==> config.mk <==
export PLATFORM = ihp-sg13g2
export DESIGN_NAME = bit3_operand_entry
export DESIGN_NICKNAME = d
export VERILOG_FILES = /design/src/rtl/bit3_operand_entry.sv
export SDC_FILE = /design/constraint.sdc
export NUM_CORES = 1
export LEC_CHECK = 0
export ABC_AREA = 1
export ABC_CLOCK_PERIOD_IN_PS = 1780
export BUFFER_PORTS_ARGS = -buffer_cell sg13g2_buf_2
export CAP_MARGIN = 20
export CORE_UTILIZATION = 31
export DETAILED_ROUTE_END_ITERATION = 16
export SETUP_SLACK_MARGIN = 0.3
export SLEW_MARGIN = 30
export SYNTH_ARGS = -nofsm -noshare
export SYNTH_HDL_FRONTEND = slang
export SYNTH_SLANG_ARGS = --single-unit
==> constraint.sdc <==
create_clock -name clk -period 1.78 [get_ports clk]
set_clock_uncertainty 0.05 [all_clocks]
set_input_delay 0.267 -clock clk [delete_from_list [all_inputs] [get_ports clk]]
set_output_delay 0.267 -clock clk [all_outputs]
set_load 0.1 [all_outputs]
==> src/rtl/bit3_operand_entry.sv <==
// Operand-entry front end for the 3-bit adder board test: synchronizes and
// debounces a push button, then captures operand A, operand B and a valid flag.
module bit3_operand_entry #(
  parameter int DEBOUNCE_CYCLES = 16,
  parameter int CNT_W           = 20
) (
  input  logic       clk,
  input  logic       rst,
  input  logic [2:0] sw,
  input  logic       btn,
  output logic [2:0] A,
  output logic [2:0] B,
  output logic       valid,
  output logic [1:0] state_led
);

  typedef enum logic [1:0] {
    LOAD_A = 2'b00,
    LOAD_B = 2'b01,
    SHOW   = 2'b10
  } state_t;

  localparam logic [CNT_W-1:0] CNT_LAST = CNT_W'(DEBOUNCE_CYCLES - 1);

  logic             s1_q, s2_q;
  logic             deb_q, deb_d;
  logic [CNT_W-1:0] cnt_q, cnt_d;
  logic             press;
  state_t           state_q, state_d;
  logic [2:0]       a_q, a_d;
  logic [2:0]       b_q, b_d;
  logic             valid_q, valid_d;

  // A level is accepted only after it differs from deb for DEBOUNCE_CYCLES
  // consecutive samples; only the 0->1 acceptance counts as a press.
  always_comb begin
    deb_d = deb_q;
    cnt_d = '0;
    press = 1'b0;
    if (s2_q != deb_q) begin
      if (cnt_q == CNT_LAST) begin
        deb_d = s2_q;
        press = s2_q;
      end else begin
        cnt_d = cnt_q + 1'b1;
      end
    end
  end

  always_comb begin
    state_d = state_q;
    a_d     = a_q;
    b_d     = b_q;
    valid_d = 1'b0;
    case (state_q)
      LOAD_A: begin
        if (press) begin
          a_d     = sw;
          state_d = LOAD_B;
        end
      end
      LOAD_B: begin
        if (press) begin
          b_d     = sw;
          valid_d = 1'b1;
          state_d = SHOW;
        end
      end
      SHOW: begin
        valid_d = 1'b1;
        if (press) begin
          valid_d = 1'b0;
          state_d = LOAD_A;
        end
      end
      default: begin
        // The unused encoding falls back to LOAD_A; operands are kept.
        state_d = LOAD_A;
      end
    endcase
  end

  always_ff @(posedge clk or posedge rst) begin
    if (rst) begin
      s1_q    <= 1'b0;
      s2_q    <= 1'b0;
      deb_q   <= 1'b0;
      cnt_q   <= '0;
      state_q <= LOAD_A;
      a_q     <= 3'b000;
      b_q     <= 3'b000;
      valid_q <= 1'b0;
    end else begin
      s1_q    <= btn;
      s2_q    <= s1_q;
      deb_q   <= deb_d;
      cnt_q   <= cnt_d;
      state_q <= state_d;
      a_q     <= a_d;
      b_q     <= b_d;
      valid_q <= valid_d;
    end
  end

  assign A         = a_q;
  assign B         = b_q;
  assign valid     = valid_q;
  assign state_led = state_q;

endmodule
==> summary.md, run 1 <==
| Metric | Value |
|---|---|
| Worst slew margin | `between 90% and 100%` |
| Period Utilization, post-route | `between 90% and 100%` |
| Max Transition Viols Final | `0` |
| Via count | `1154` |
| Final ANT Viol Nets | `0` |
| Crit Path Class | `register to register` |
| Initial Util | `32.4%` |
| Post-synthesis simple-gate area fraction | `about a quarter` |
| H-Tree Depth | `3` |
| Placed Cells | `roughly 170` |
| Tap Cells | `0` |
| CTS max path bufs | `2` |
| Pleak | `295 nW` |
| Area post-placement | `2700 um^2` |
| R2R depth | `21` |
| Max Cap Viol | `0` |
| Hold path start | `btn` |
| CP max FO | `2` |
| I/O pins | `15` |
| Largest family of logic cells by synthesized area | `simple AND/OR/NAND/NOR gates` |
| RSZ-0062 raised after global routing | `true` |
| Worst setup EP type | `register` |
| DRT iter0 DRCs | `58` |
| Yosys reg bits | `32` |
| Number of global-route vias before repair | `1139` |
| Crit path DAT | `1.74 ns` |
| Clock transition at path regs | `0.04 ns` |
| R2R setup slack | `0.07 ns` |
| Syn-to-layout area delta | `30.9%` |
| Metal2 WL | `about 2700 um` |
| Die area | `about 16000 um^2` |
| Worst hold path class | `input port to register` |
| Worst Hold Depth | `1` |
| Fin crit period | `1.71 ns` |
| Worst vdd ir | `1.51 mV` |
| Dpl hpwl | `2710 um` |
| Hold Path End | `s1_q$_DFF_PP0_` |
| Area of the mapped netlist | `2530 um^2` |
| Max-fanout violation count | `0` |
| Worst setup SP type | `register` |
| Gpl congestion | `0.447` |
| Vias per cell | `5.06` |
| PD cells | `424 nW/um^2` |
| Post-synthesis mux area share | `0%` |
| Remaining DRCs | `0` |
| Final setup viols | `0` |
| Hold Fails Final Rpt | `0` |
| Die height | `between 100 and 150 um` |
| Initial antenna violation count | `0` |
| Worst Setup SP | `cnt_q[1]$_DFF_PP0_` |
| Port Buf Inserts | `14` |
| XOR/XNOR Fraction of Synth Area | `0.574%` |
| Cells after synthesis | `149` |
| Wirelength, routed | `between 4000 and 5000 um` |
| Row count | `23` |
| Final non-filler cell area | `3310 um^2` |
| First-pass GRT wire length | `around 6600 um` |
| Clk root buf | `buf_4` |
| Library cells used by synthesis | `18` |
| Final Non-Filler Cells | `228` |
| Largest net degree at the start of global routing | `9` |
| Top Metal Used | `Metal4` |
| Avg Inst Size Synth | `17.0 um^2` |
| Status | `finished, final reports clean` |
| Sinks on the clock net | `32` |
| Layout cell share with drive strength beyond 1 | `25.9%` |
| Drt pass-1 iters | `4` |
| Metal4 routed WL | `54 um` |
| Total CTS buffers | `9` |
| Gr usage total | `about 4%` |
| Sequential-to-total area share from yosys stat | `between 60% and 70%` |
| Synth Warn # | `1` |
| Core Area | `7800 um^2` |
| Post-synthesis compound-gate area fraction | `about 4.3%` |
| # diodes | `0` |
| Slew @ Worst Pin | `0.232 ns` |
| CTS tree | `built` |
| Reg-to-Reg Start | `cnt_q[1]$_DFF_PP0_` |
| Horiz. Die Dim | `roughly 130 um` |
| Fmax | `586 MHz` |
| Reg-to-reg endpoint | `cnt_q[3]$_DFF_PP0_` |
| Metal3 WL | `1510 um` |
| Remaining global-route overflow | `0` |
| Nets | `229` |
| Avg WL per Cell | `about 19 um` |
| CP required | `1.81 ns` |
| Worst-Skew Late Latency | `between 0.2 and 0.25 ns` |
| Syn_nets | `155` |
## worst max path at each step
stage,slack [ns],cells past startpoint,to
global route,-0.03,21,cnt_q[3]$_DFF_PP0_
detailed placement,0.07,11,cnt_q[19]$_DFF_PP0_
global placement,0.15,11,cnt_q[19]$_DFF_PP0_
floorplan,0.15,11,cnt_q[19]$_DFF_PP0_
CTS,0.13,12,cnt_q[19]$_DFF_PP0_
finish,0.07,21,cnt_q[3]$_DFF_PP0_
## routing by layer
metal | GRT usage, % | vias up
Metal3 | 4.88 | 8
Metal1 | - | 657
Metal4 | 0.122 | 0
Metal2 | 11.5 | 489
Metal5 | 0 | -
## state kept, by name, indices dropped and copies added (netlist names)
signal and cells:
cnt_q 20, A 3, B 3, state_led 2, deb_q 1, s1_q 1, s2_q 1, valid 1
## metrics by stage
| step | hold WS (ns) | utilization, % | total power [W] | setup TNS [ns] | setup WS [ns] |
|---|---|---|---|---|---|
| 2_1_floorplan | 0.134 | - | 0.000986 | 0 | 0.147 |
| 3_3_place_gp | 0.136 | 34.6 | 0.000997 | 0 | 0.153 |
| 3_5_place_dp | 0.137 | 34.6 | 0.000997 | 0 | 0.0712 |
| 4_1_cts | 0.0731 | 40.7 | 0.00141 | 0 | 0.126 |
| 5_1_grt | 0.0575 | 42.4 | 0.00145 | -0.107 | -0.0305 |
| 6_report | 0.0844 | 42.4 | 0.00140 | 0 | 0.0723 |
## cells in the final DEF, fill, tap and decap left out
| cell type | n |
|---|---|
| a21oi_1 | 1 |
| and2_1 | 2 |
| buf_1 | 51 |
| buf_2 | 21 |
| buf_4 | 10 |
| dfrbpq_1 | 30 |
| dfrbpq_2 | 2 |
| inv_1 | 23 |
| inv_2 | 2 |
| inv_4 | 1 |
| nand2_1 | 10 |
| nand2_2 | 3 |
| nand2b_2 | 1 |
| nand3_1 | 5 |
| nand4_1 | 2 |
| nor2_1 | 18 |
| nor2_2 | 5 |
| nor2b_1 | 2 |
| nor2b_2 | 2 |
| nor3_1 | 8 |
| nor3_2 | 12 |
| nor4_1 | 5 |
| o21ai_1 | 11 |
| xor2_1 | 1 |
## kinds of logic (layout without fill, tap and decap cells)
| kind of cell | count (synthesis) | in the layout |
|---|---|---|
| compound gates | 12 | 12 |
| xor+xnor | 1 | 1 |
| buf+inv | 29 | 108 |
| flops | 32 | 32 |
| simple gates | 75 | 75 |
## power breakdown
| part | switching, W | internal (W) |
|---|---|---|
| combinational | 0.0000241 | 0.0000149 |
| sequential | 0.00000215 | 0.000958 |
| clock | 0.000174 | 0.000229 |
| total | 0.000200 | 0.00120 |
## worst max-delay path, stage by stage (launching register included)
cell	delay (ns)
dfrbpq_2	0.19
nand2_2	0.04
buf_1	0.07
buf_1	0.06
buf_1	0.06
buf_1	0.06
buf_1	0.07
buf_1	0.06
buf_1	0.06
buf_1	0.06
buf_1	0.06
buf_1	0.06
buf_1	0.06
buf_1	0.07
buf_1	0.07
buf_1	0.06
buf_1	0.06
buf_1	0.06
buf_2	0.08
nor2_2	0.06
nor2_1	0.04
nor3_1	0.07
## synthesized netlist by cell type (all sizes together)
library cell / n / area, um^2
dfrbpq: 32 / 1570
inv: 26 / 142
nor2: 23 / 167
nor3: 20 / 210
nand2: 13 / 102
o21ai: 11 / 99.8
nand3: 5 / 45.4
nor4: 5 / 54.4
nor2b: 4 / 39.9
buf: 3 / 21.8
and2: 2 / 18.1
nand4: 2 / 21.8
a21oi: 1 / 9.07
nand2b: 1 / 14.5
xor2: 1 / 14.5
## cell type report
type | instances | area, um^2
Multi-Input combinational cell | 88 | 880
Inverter | 26 | 151
Timing Repair Buffer | 66 | 524
Fill cell | 489 | 4500
Sequential cell | 32 | 1570
Clock buffer | 16 | 181
## timing repair
item                                    4_1_cts  5_1_grt
gates resized for setup                       5       20
hold buffers                                  0        0
pin swaps                                    11       15
setup buffers                                37        6
endpoints found under the setup margin        9       23
Note: power is estimated with default switching activity, not from simulation.
==> run 2: changes to the inputs <==
--- a/config.mk
+++ b/config.mk
@@ -5,12 +5,12 @@
 export SDC_FILE = /design/constraint.sdc
 export NUM_CORES = 1
 export LEC_CHECK = 0
-export ABC_AREA = 1
 export ABC_CLOCK_PERIOD_IN_PS = 1780
 export BUFFER_PORTS_ARGS = -buffer_cell sg13g2_buf_2
 export CAP_MARGIN = 20
 export CORE_UTILIZATION = 31
 export DETAILED_ROUTE_END_ITERATION = 16
+export GPL_TIMING_DRIVEN = 0
 export SETUP_SLACK_MARGIN = 0.3
 export SLEW_MARGIN = 30
 export SYNTH_ARGS = -nofsm -noshare
==> run 2 against run 1 <==
Sequential cell count is the same. Setup slack gained 0.29 ns. Fmax grew 20%. Sequential share of layout area grew 2.6 points. Routed wire length shrank 4.3%. Area after synthesis grew 10%. Combinational power shrank 28%. Critical path type unchanged. Highest routed layer unchanged.
==> summary.md, run 2 <==
| Metric | Value |
|---|---|
| Status | `finished, final reports clean` |
| Row count | `24 (+4.3%)` |
| Post-synth top area share | `56.3% (-5.8 points)` |
| Fin crit period | `1.42 ns (-0.285 ns)` |
| Hold buffer count at cts | `0 (unchanged)` |
| Synth Warn # | `1 (unchanged)` |
| Tap Cells | `0 (unchanged)` |
| Gpl congestion | `0.497 (+11%)` |
| Clock share of power | `25.0% (-3.7 points)` |
| Gr usage total | `3.71% (-0.19 points)` |
| Dominant cell type by area after synthesis | `dfrbpq_1` |
| Max-fanout violation count | `0 (unchanged)` |
| Port Buf Inserts | `14 (unchanged)` |
| # fillers | `543 (+11%)` |
| Syn-to-layout area delta | `12.3%` |
| Sequential-to-total area share from yosys stat | `56.3% (-5.8 points)` |
| Clk root buf | `buf_4` |
| PD cells | `431 nW/um^2 (+1.6%)` |
| Remaining global-route overflow | `0 (unchanged)` |
| Area of the mapped netlist | `2790 um^2 (+10%)` |
| Worst hold path class | `input port to register` |
| RSZ-0062 raised after global routing | `true` |
| H-Tree Depth | `3 (unchanged)` |
| Worst setup EP type | `register` |
| Sw Ratio | `13.0% (-1.3 points)` |
| Worst setup SP type | `register` |
| Horiz. Die Dim | `130 um (+3.6%)` |
| Area post-placement | `2990 um^2 (+11%)` |
| Library cells used by synthesis | `25 (+7)` |
| Wirelength, routed | `4120 um (-4.3%)` |
| Switch Pwr | `0.000175 W (-13%)` |
| Most common cell in the netlist | `dfrbpq_1` |
| Largest net degree at the start of global routing | `9 (unchanged)` |
| Die area | `16900 um^2 (+7.3%)` |
| Remaining DRCs | `0 (unchanged)` |
| TNS Setup | `0 ns (unchanged)` |
| Worst Hold Depth | `1 (unchanged)` |
| Top reg by flops | `cnt_q` |
| Dpl hpwl | `3110 um (+15%)` |
| DRT iter0 DRCs | `74 (+28%)` |
| Drt pass-1 iters | `4 (unchanged)` |
| # diodes | `0 (unchanged)` |
| Max FFs per register | `20 (unchanged)` |
| Number of global-route vias before repair | `1117 (-1.9%)` |
| I/O pins | `15 (unchanged)` |
| CTS tree | `built` |
| Clock transition at path regs | `0.04 ns (about the same)` |
| First-pass GRT wire length | `6930 um (+4.3%)` |
| Avg WL per Cell | `24.1 um (+28%)` |
| CP required | `1.83 ns (+0.02 ns)` |
| Initial Util | `32.7% (+0.27 points)` |
| Core Area | `8530 um^2 (+9.4%)` |
| R2R depth | `7 (-67%)` |
| Dominant synthesized flop cell | `dfrbpq_1` |
| Hold Fails Final Rpt | `0 (unchanged)` |
| Period Utilization, post-route | `79.9% (-16 points)` |
| Total CTS buffers | `9 (unchanged)` |
| Yosys reg bits | `32 (unchanged)` |
| Via count | `1075 (-6.8%)` |
| Crit path DAT | `1.47 ns (-0.27 ns)` |
| Max Cap Viol | `0 (unchanged)` |
| Area contributors post-synth | `dfrbpq_1, mux2_1, nor2_1` |
| Vias per cell | `6.29 (+24%)` |
| Final ANT Viol Nets | `0 (unchanged)` |
| Avg Inst Size Synth | `20.3 um^2 (+20%)` |
| Worst-Skew Late Latency | `0.22 ns (about the same)` |
| Layout cell share with drive strength beyond 1 | `19.3% (-6.6 points)` |
| Die height | `130 um (+3.6%)` |
| Max Transition Viols Final | `0 (unchanged)` |
| Commonest non-fill, non-tap cell in the layout | `dfrbpq_1` |
| Pleak | `351 nW (+19%)` |
| Internal power | `0.00117 W (-2.4%)` |
| Sequential power share | `72.9% (+4.4 points)` |
| Syn_nets | `143 (-7.7%)` |
| Initial antenna violation count | `0 (unchanged)` |
| Worst slew margin | `90.7% (about the same)` |
| Final setup viols | `0 (unchanged)` |
| Fmax | `703 MHz (+20%)` |
| Most frequent cells in the layout | `dfrbpq_1, buf_2, nor2_1, buf_1, mux2_1` |
| Worst vdd ir | `2.12 mV (+40%)` |
| Cells after synthesis | `137 (-8.1%)` |
| Sinks on the clock net | `32 (unchanged)` |
| Most instantiated cells after synthesis | `dfrbpq_1, nor2_1, mux2_1` |
| Final non-filler cell area | `3130 um^2 (-5.4%)` |
| Nets | `179 (-22%)` |
| Slew @ Worst Pin | `0.233 ns (+0.000493 ns)` |
| CTS max path bufs | `2 (unchanged)` |
| CP max FO | `8 (+6)` |
| Comb pwr share | `2.1% (-0.7 points)` |
| Crit Path Class | `register to register` |
==> run 2: cell type report <==
| class | count | area, um^2 | area share (%) |
|---|---|---|---|
| buffer | 5 | 70.8 | 2.26 |
| timing repair buffer | 25 | 209 | 6.67 |
| clock buffer | 9 | 131 | 4.17 |
| inverter | 4 | 21.8 | 0.696 |
| multi-input combinational | 96 | 1130 | 36.1 |
| sequential | 32 | 1570 | 50.1 |
==> run 2: power groups by stage <==
stage	combinational, W	sequential, W	clock [W]
5_1_grt	0.0000320	0.000982	0.000381
4_1_cts	0.0000289	0.000982	0.000349
3_3_place_gp	0.0000245	0.000993	0
6_report	0.0000280	0.000983	0.000337
3_5_place_dp	0.0000287	0.000993	0
2_1_floorplan	0.0000160	0.000992	0
==> run 2: critical path, cell delays in order, from the launching register on <==
cell and delay (ns):
dfrbpq_1 0.23, and4_1 0.21, buf_8 0.10, buf_1 0.16, nand4_1 0.15, nor4_2 0.12
buf_2 0.13, mux2_1 0.16
==> run 2: stage by stage <==
| step | utilization (%) | hold WS [ns] | cells | setup slack [ns] | power [W] |
|---|---|---|---|---|---|
| final | 36.7 | 0.0861 | 171 | 0.358 | 0.00135 |
| after global routing | 36.7 | 0.0583 | 171 | 0.275 | 0.00140 |
| after CTS | 36.5 | 0.0767 | 170 | 0.311 | 0.00136 |
| after detailed placement | 35.0 | 0.141 | 161 | 0.323 | 0.00102 |
| after global placement | 34.1 | 0.136 | 151 | 0.429 | 0.00102 |
| after floorplan | - | 0.134 | 137 | 0.481 | 0.00101 |
==> run 2: repair_timing <==
action | CTS | global route
setup buffers | 0 | 1
resized for setup | 0 | 1
setup endpoints to repair | 0 | 9
==> run 2: cell families (layout without fill, tap and decap cells) <==
kind of cell	Yosys count	in the layout	share of synthesized area (%)
buf+inv	9	43	3.32
xor+xnor	13	13	6.77
flops	32	32	56.3
mux	11	11	7.16
simple gates	60	60	22.5
compound gates	12	12	4.04
==> run 2: worst paths after layout <==
path,slack (ns),from,to
setup / recovery,0.36,cnt_q[0]$_DFF_PP0_,A[0]$_DFFE_PP0P_
setup reg to reg,0.36,cnt_q[0]$_DFF_PP0_,A[0]$_DFFE_PP0P_
max in group asynchronous,0.83,rst,A[1]$_DFFE_PP0P_
min in group asynchronous,0.31,rst,valid$_DFF_PP0_
hold reg to reg,0.15,s1_q$_DFF_PP0_,s2_q$_DFF_PP0_
hold / removal,0.09,btn,s1_q$_DFF_PP0_
==> run 2: routing by layer <==
layer   wire length (um)  track usage, %  vias up
Metal2              2140            8.78      482
Metal3              1930            6.35        8
Metal5                 0               0        -
Metal1                 -               -      585
Metal4                49               0        0
==> run 3: changes to the inputs <==
--- a/config.mk
+++ b/config.mk
@@ -5,7 +5,7 @@
 export SDC_FILE = /design/constraint.sdc
 export NUM_CORES = 1
 export LEC_CHECK = 0
-export ABC_CLOCK_PERIOD_IN_PS = 1780
+export ABC_CLOCK_PERIOD_IN_PS = 1400
 export BUFFER_PORTS_ARGS = -buffer_cell sg13g2_buf_2
 export CAP_MARGIN = 20
 export CORE_UTILIZATION = 31
==> constraint.sdc (replaced) <==
create_clock -name clk -period 1.4 [get_ports clk]
set_clock_uncertainty 0.05 [all_clocks]
set_input_delay 0.21 -clock clk [delete_from_list [all_inputs] [get_ports clk]]
set_output_delay 0.21 -clock clk [all_outputs]
set_load 0.1 [all_outputs]
==> run 3 against run 2 <==
Setup slack lost 0.19 ns. Final cell count grew 17%. Critical path depth unchanged. Critical path type unchanged. Sequential cell count did not move. Critical endpoint is now A[1]$_DFFE_PP0P_.
==> summary.md, run 3 (synthesis results as in run 2) <==
| Metric | Value |
|---|---|
| Metal3 WL | `2020 um (+4.7%)` |
| Largest net degree at the start of global routing | `9 (unchanged)` |
| RSZ-0062 raised after global routing | `true` |
| Remaining DRCs | `0 (unchanged)` |
| R2R depth | `7 (unchanged)` |
| DRT iter0 DRCs | `97 (+31%)` |
| Drt pass-1 iters | `4 (unchanged)` |
| Max Transition Viols Final | `0 (unchanged)` |
| Final non-filler cell area | `3580 um^2 (+14%)` |
| Worst setup EP type | `register` |
| Hold Fails Final Rpt | `0 (unchanged)` |
| Die area | `16900 um^2 (unchanged)` |
| Final ANT Viol Nets | `0 (unchanged)` |
| Max Cap Viol | `0 (unchanged)` |
| Commonest non-fill, non-tap cell in the layout | `buf_1` |
| Max-fanout violation count | `0 (unchanged)` |
| Worst slew margin | `91.0% (+0.24 points)` |
| Max FFs per register | `20 (unchanged)` |
| Number of global-route vias before repair | `1191 (+6.6%)` |
| Gpl congestion | `0.482 (-3.0%)` |
| Vias per cell | `5.75 (-8.5%)` |
| CP required | `1.45 ns (-0.38 ns)` |
| H-Tree Depth | `3 (unchanged)` |
| Placed Cells | `161 (unchanged)` |
| CTS tree | `built` |
| Avg WL per Cell | `23.8 um (-1.2%)` |
| First-pass GRT wire length | `7570 um (+9.2%)` |
| Most frequent cells in the layout | `buf_1, dfrbpq_1, buf_2, nor2_1` |
| Via count | `1150 (+7.0%)` |
| Horiz. Die Dim | `130 um (unchanged)` |
| Layout cell share with drive strength beyond 1 | `30.5% (+11 points)` |
| Fin util | `41.9% (+5.2 points)` |
| Period Utilization, post-route | `88.0% (+8.1 points)` |
| Syn-to-layout area delta | `28.3%` |
| Worst Hold Depth | `2 (+1)` |
| Status | `finished, final reports clean` |
| Wirelength, routed | `4760 um (+16%)` |
| Worst-Skew Late Latency | `0.22 ns (about the same)` |
| Clock transition at path regs | `0.04 ns (about the same)` |
| CTS max path bufs | `2 (unchanged)` |
| Clk root buf | `buf_4` |
| I/O pins | `15 (unchanged)` |
| Remaining global-route overflow | `0 (unchanged)` |
| PD cells | `504 nW/um^2 (+17%)` |
| Worst setup SP type | `register` |
| Total CTS buffers | `9 (unchanged)` |
| CP max FO | `3 (-5)` |
| Row count | `24 (unchanged)` |
| Port Buf Inserts | `14 (unchanged)` |
| Core Area | `8530 um^2 (unchanged)` |
| Crit Path Class | `register to register` |
| # diodes | `0 (unchanged)` |
| Die height | `130 um (unchanged)` |
| Tap Cells | `0 (unchanged)` |
| Initial antenna violation count | `0 (unchanged)` |
| Final Non-Filler Cells | `200 (+17%)` |
| Fin crit period | `1.23 ns (-0.190 ns)` |
| Gr usage total | `4.02% (+0.31 points)` |
| Final setup viols | `0 (unchanged)` |
| Nets | `202 (+13%)` |
| Pleak | `337 nW (-4.2%)` |
| Dpl hpwl | `3030 um (-2.6%)` |
| Overall power | `0.00180 W (+34%)` |
| Initial Util | `32.7% (unchanged)` |
| Worst hold path class | `input port to register` |
| Metal4 routed WL | `114 um (+130%)` |
| Area post-placement | `3000 um^2 (+0.36%)` |
| Fmax | `811 MHz (+15%)` |
| Top reg by flops | `cnt_q` |
| Crit path DAT | `1.29 ns (-0.18 ns)` |
| Sinks on the clock net | `32 (unchanged)` |
| Worst vdd ir | `2.00 mV (-5.6%)` |
| Slew @ Worst Pin | `0.227 ns (-0.00601 ns)` |
| Metal2 WL | `2630 um (+23%)` |
## run 3: what timing repair did
action / 4_1_cts / 5_1_grt
pin swaps: 18 / 9
resized for setup: 21 / 15
endpoints found under the setup margin: 26 / 27
setup buffers: 17 / 6
hold buffers: 0 / 1
endpoints found under the hold margin: 0 / 1
## run 3: power breakdown
part            total, W  internal [W]  switching [W]
clock network   0.000507      0.000283       0.000224
logic          0.0000466     0.0000180      0.0000285
registers        0.00125       0.00125     0.00000268
## run 3: worst paths after layout
| kind | start | end | slack [ns] |
|---|---|---|---|
| setup reg to reg | cnt_q[1]$_DFF_PP0_ | A[1]$_DFFE_PP0P_ | 0.17 |
| min in group asynchronous | rst | valid$_DFF_PP0_ | 0.27 |
| hold / removal | sw[2] | A[2]$_DFFE_PP0P_ | 0.14 |
| setup / recovery | cnt_q[1]$_DFF_PP0_ | A[1]$_DFFE_PP0P_ | 0.17 |
| hold reg to reg | s1_q$_DFF_PP0_ | s2_q$_DFF_PP0_ | 0.15 |
| max in group asynchronous | rst | cnt_q[5]$_DFF_PP0_ | 0.46 |
## run 3: layout make-up
class / instances / area (um^2)
fillers: 500 / 4960
inverters: 4 / 21.8
flip-flops and latches: 32 / 1590
repair buffers: 48 / 553
plain buffers: 5 / 72.6
clock buffers: 15 / 174
multi-input cells: 96 / 1170
## run 3: worst max-delay path, cell delays in order (launching register included)
cell and delay [ns]:
dfrbpq_2 0.18, and4_1 0.19, buf_8 0.09, buf_16 0.06
nand4_1 0.13, nor4_2 0.12, buf_2 0.13, mux2_1 0.16
## run 3: through the flow
stage | TNS [ns] | hold slack (ns) | setup slack (ns)
6_report | 0 | 0.137 | 0.168
5_1_grt | 0 | 0.113 | 0.0932
4_1_cts | 0 | 0.0148 | 0.129
3_5_place_dp | -0.0398 | 0.136 | -0.0145
3_3_place_gp | 0 | 0.134 | 0.0956
2_1_floorplan | 0 | 0.134 | 0.296
## run 3: layer usage
layer | global-route usage (%) | share of wire, % | vias up
Metal1 | - | - | 631
Metal2 | 10.7 | 55 | 501
Metal3 | 6.02 | 42 | 18
Metal4 | 0 | 2.4 | 0
Metal5 | 0 | 0 | -
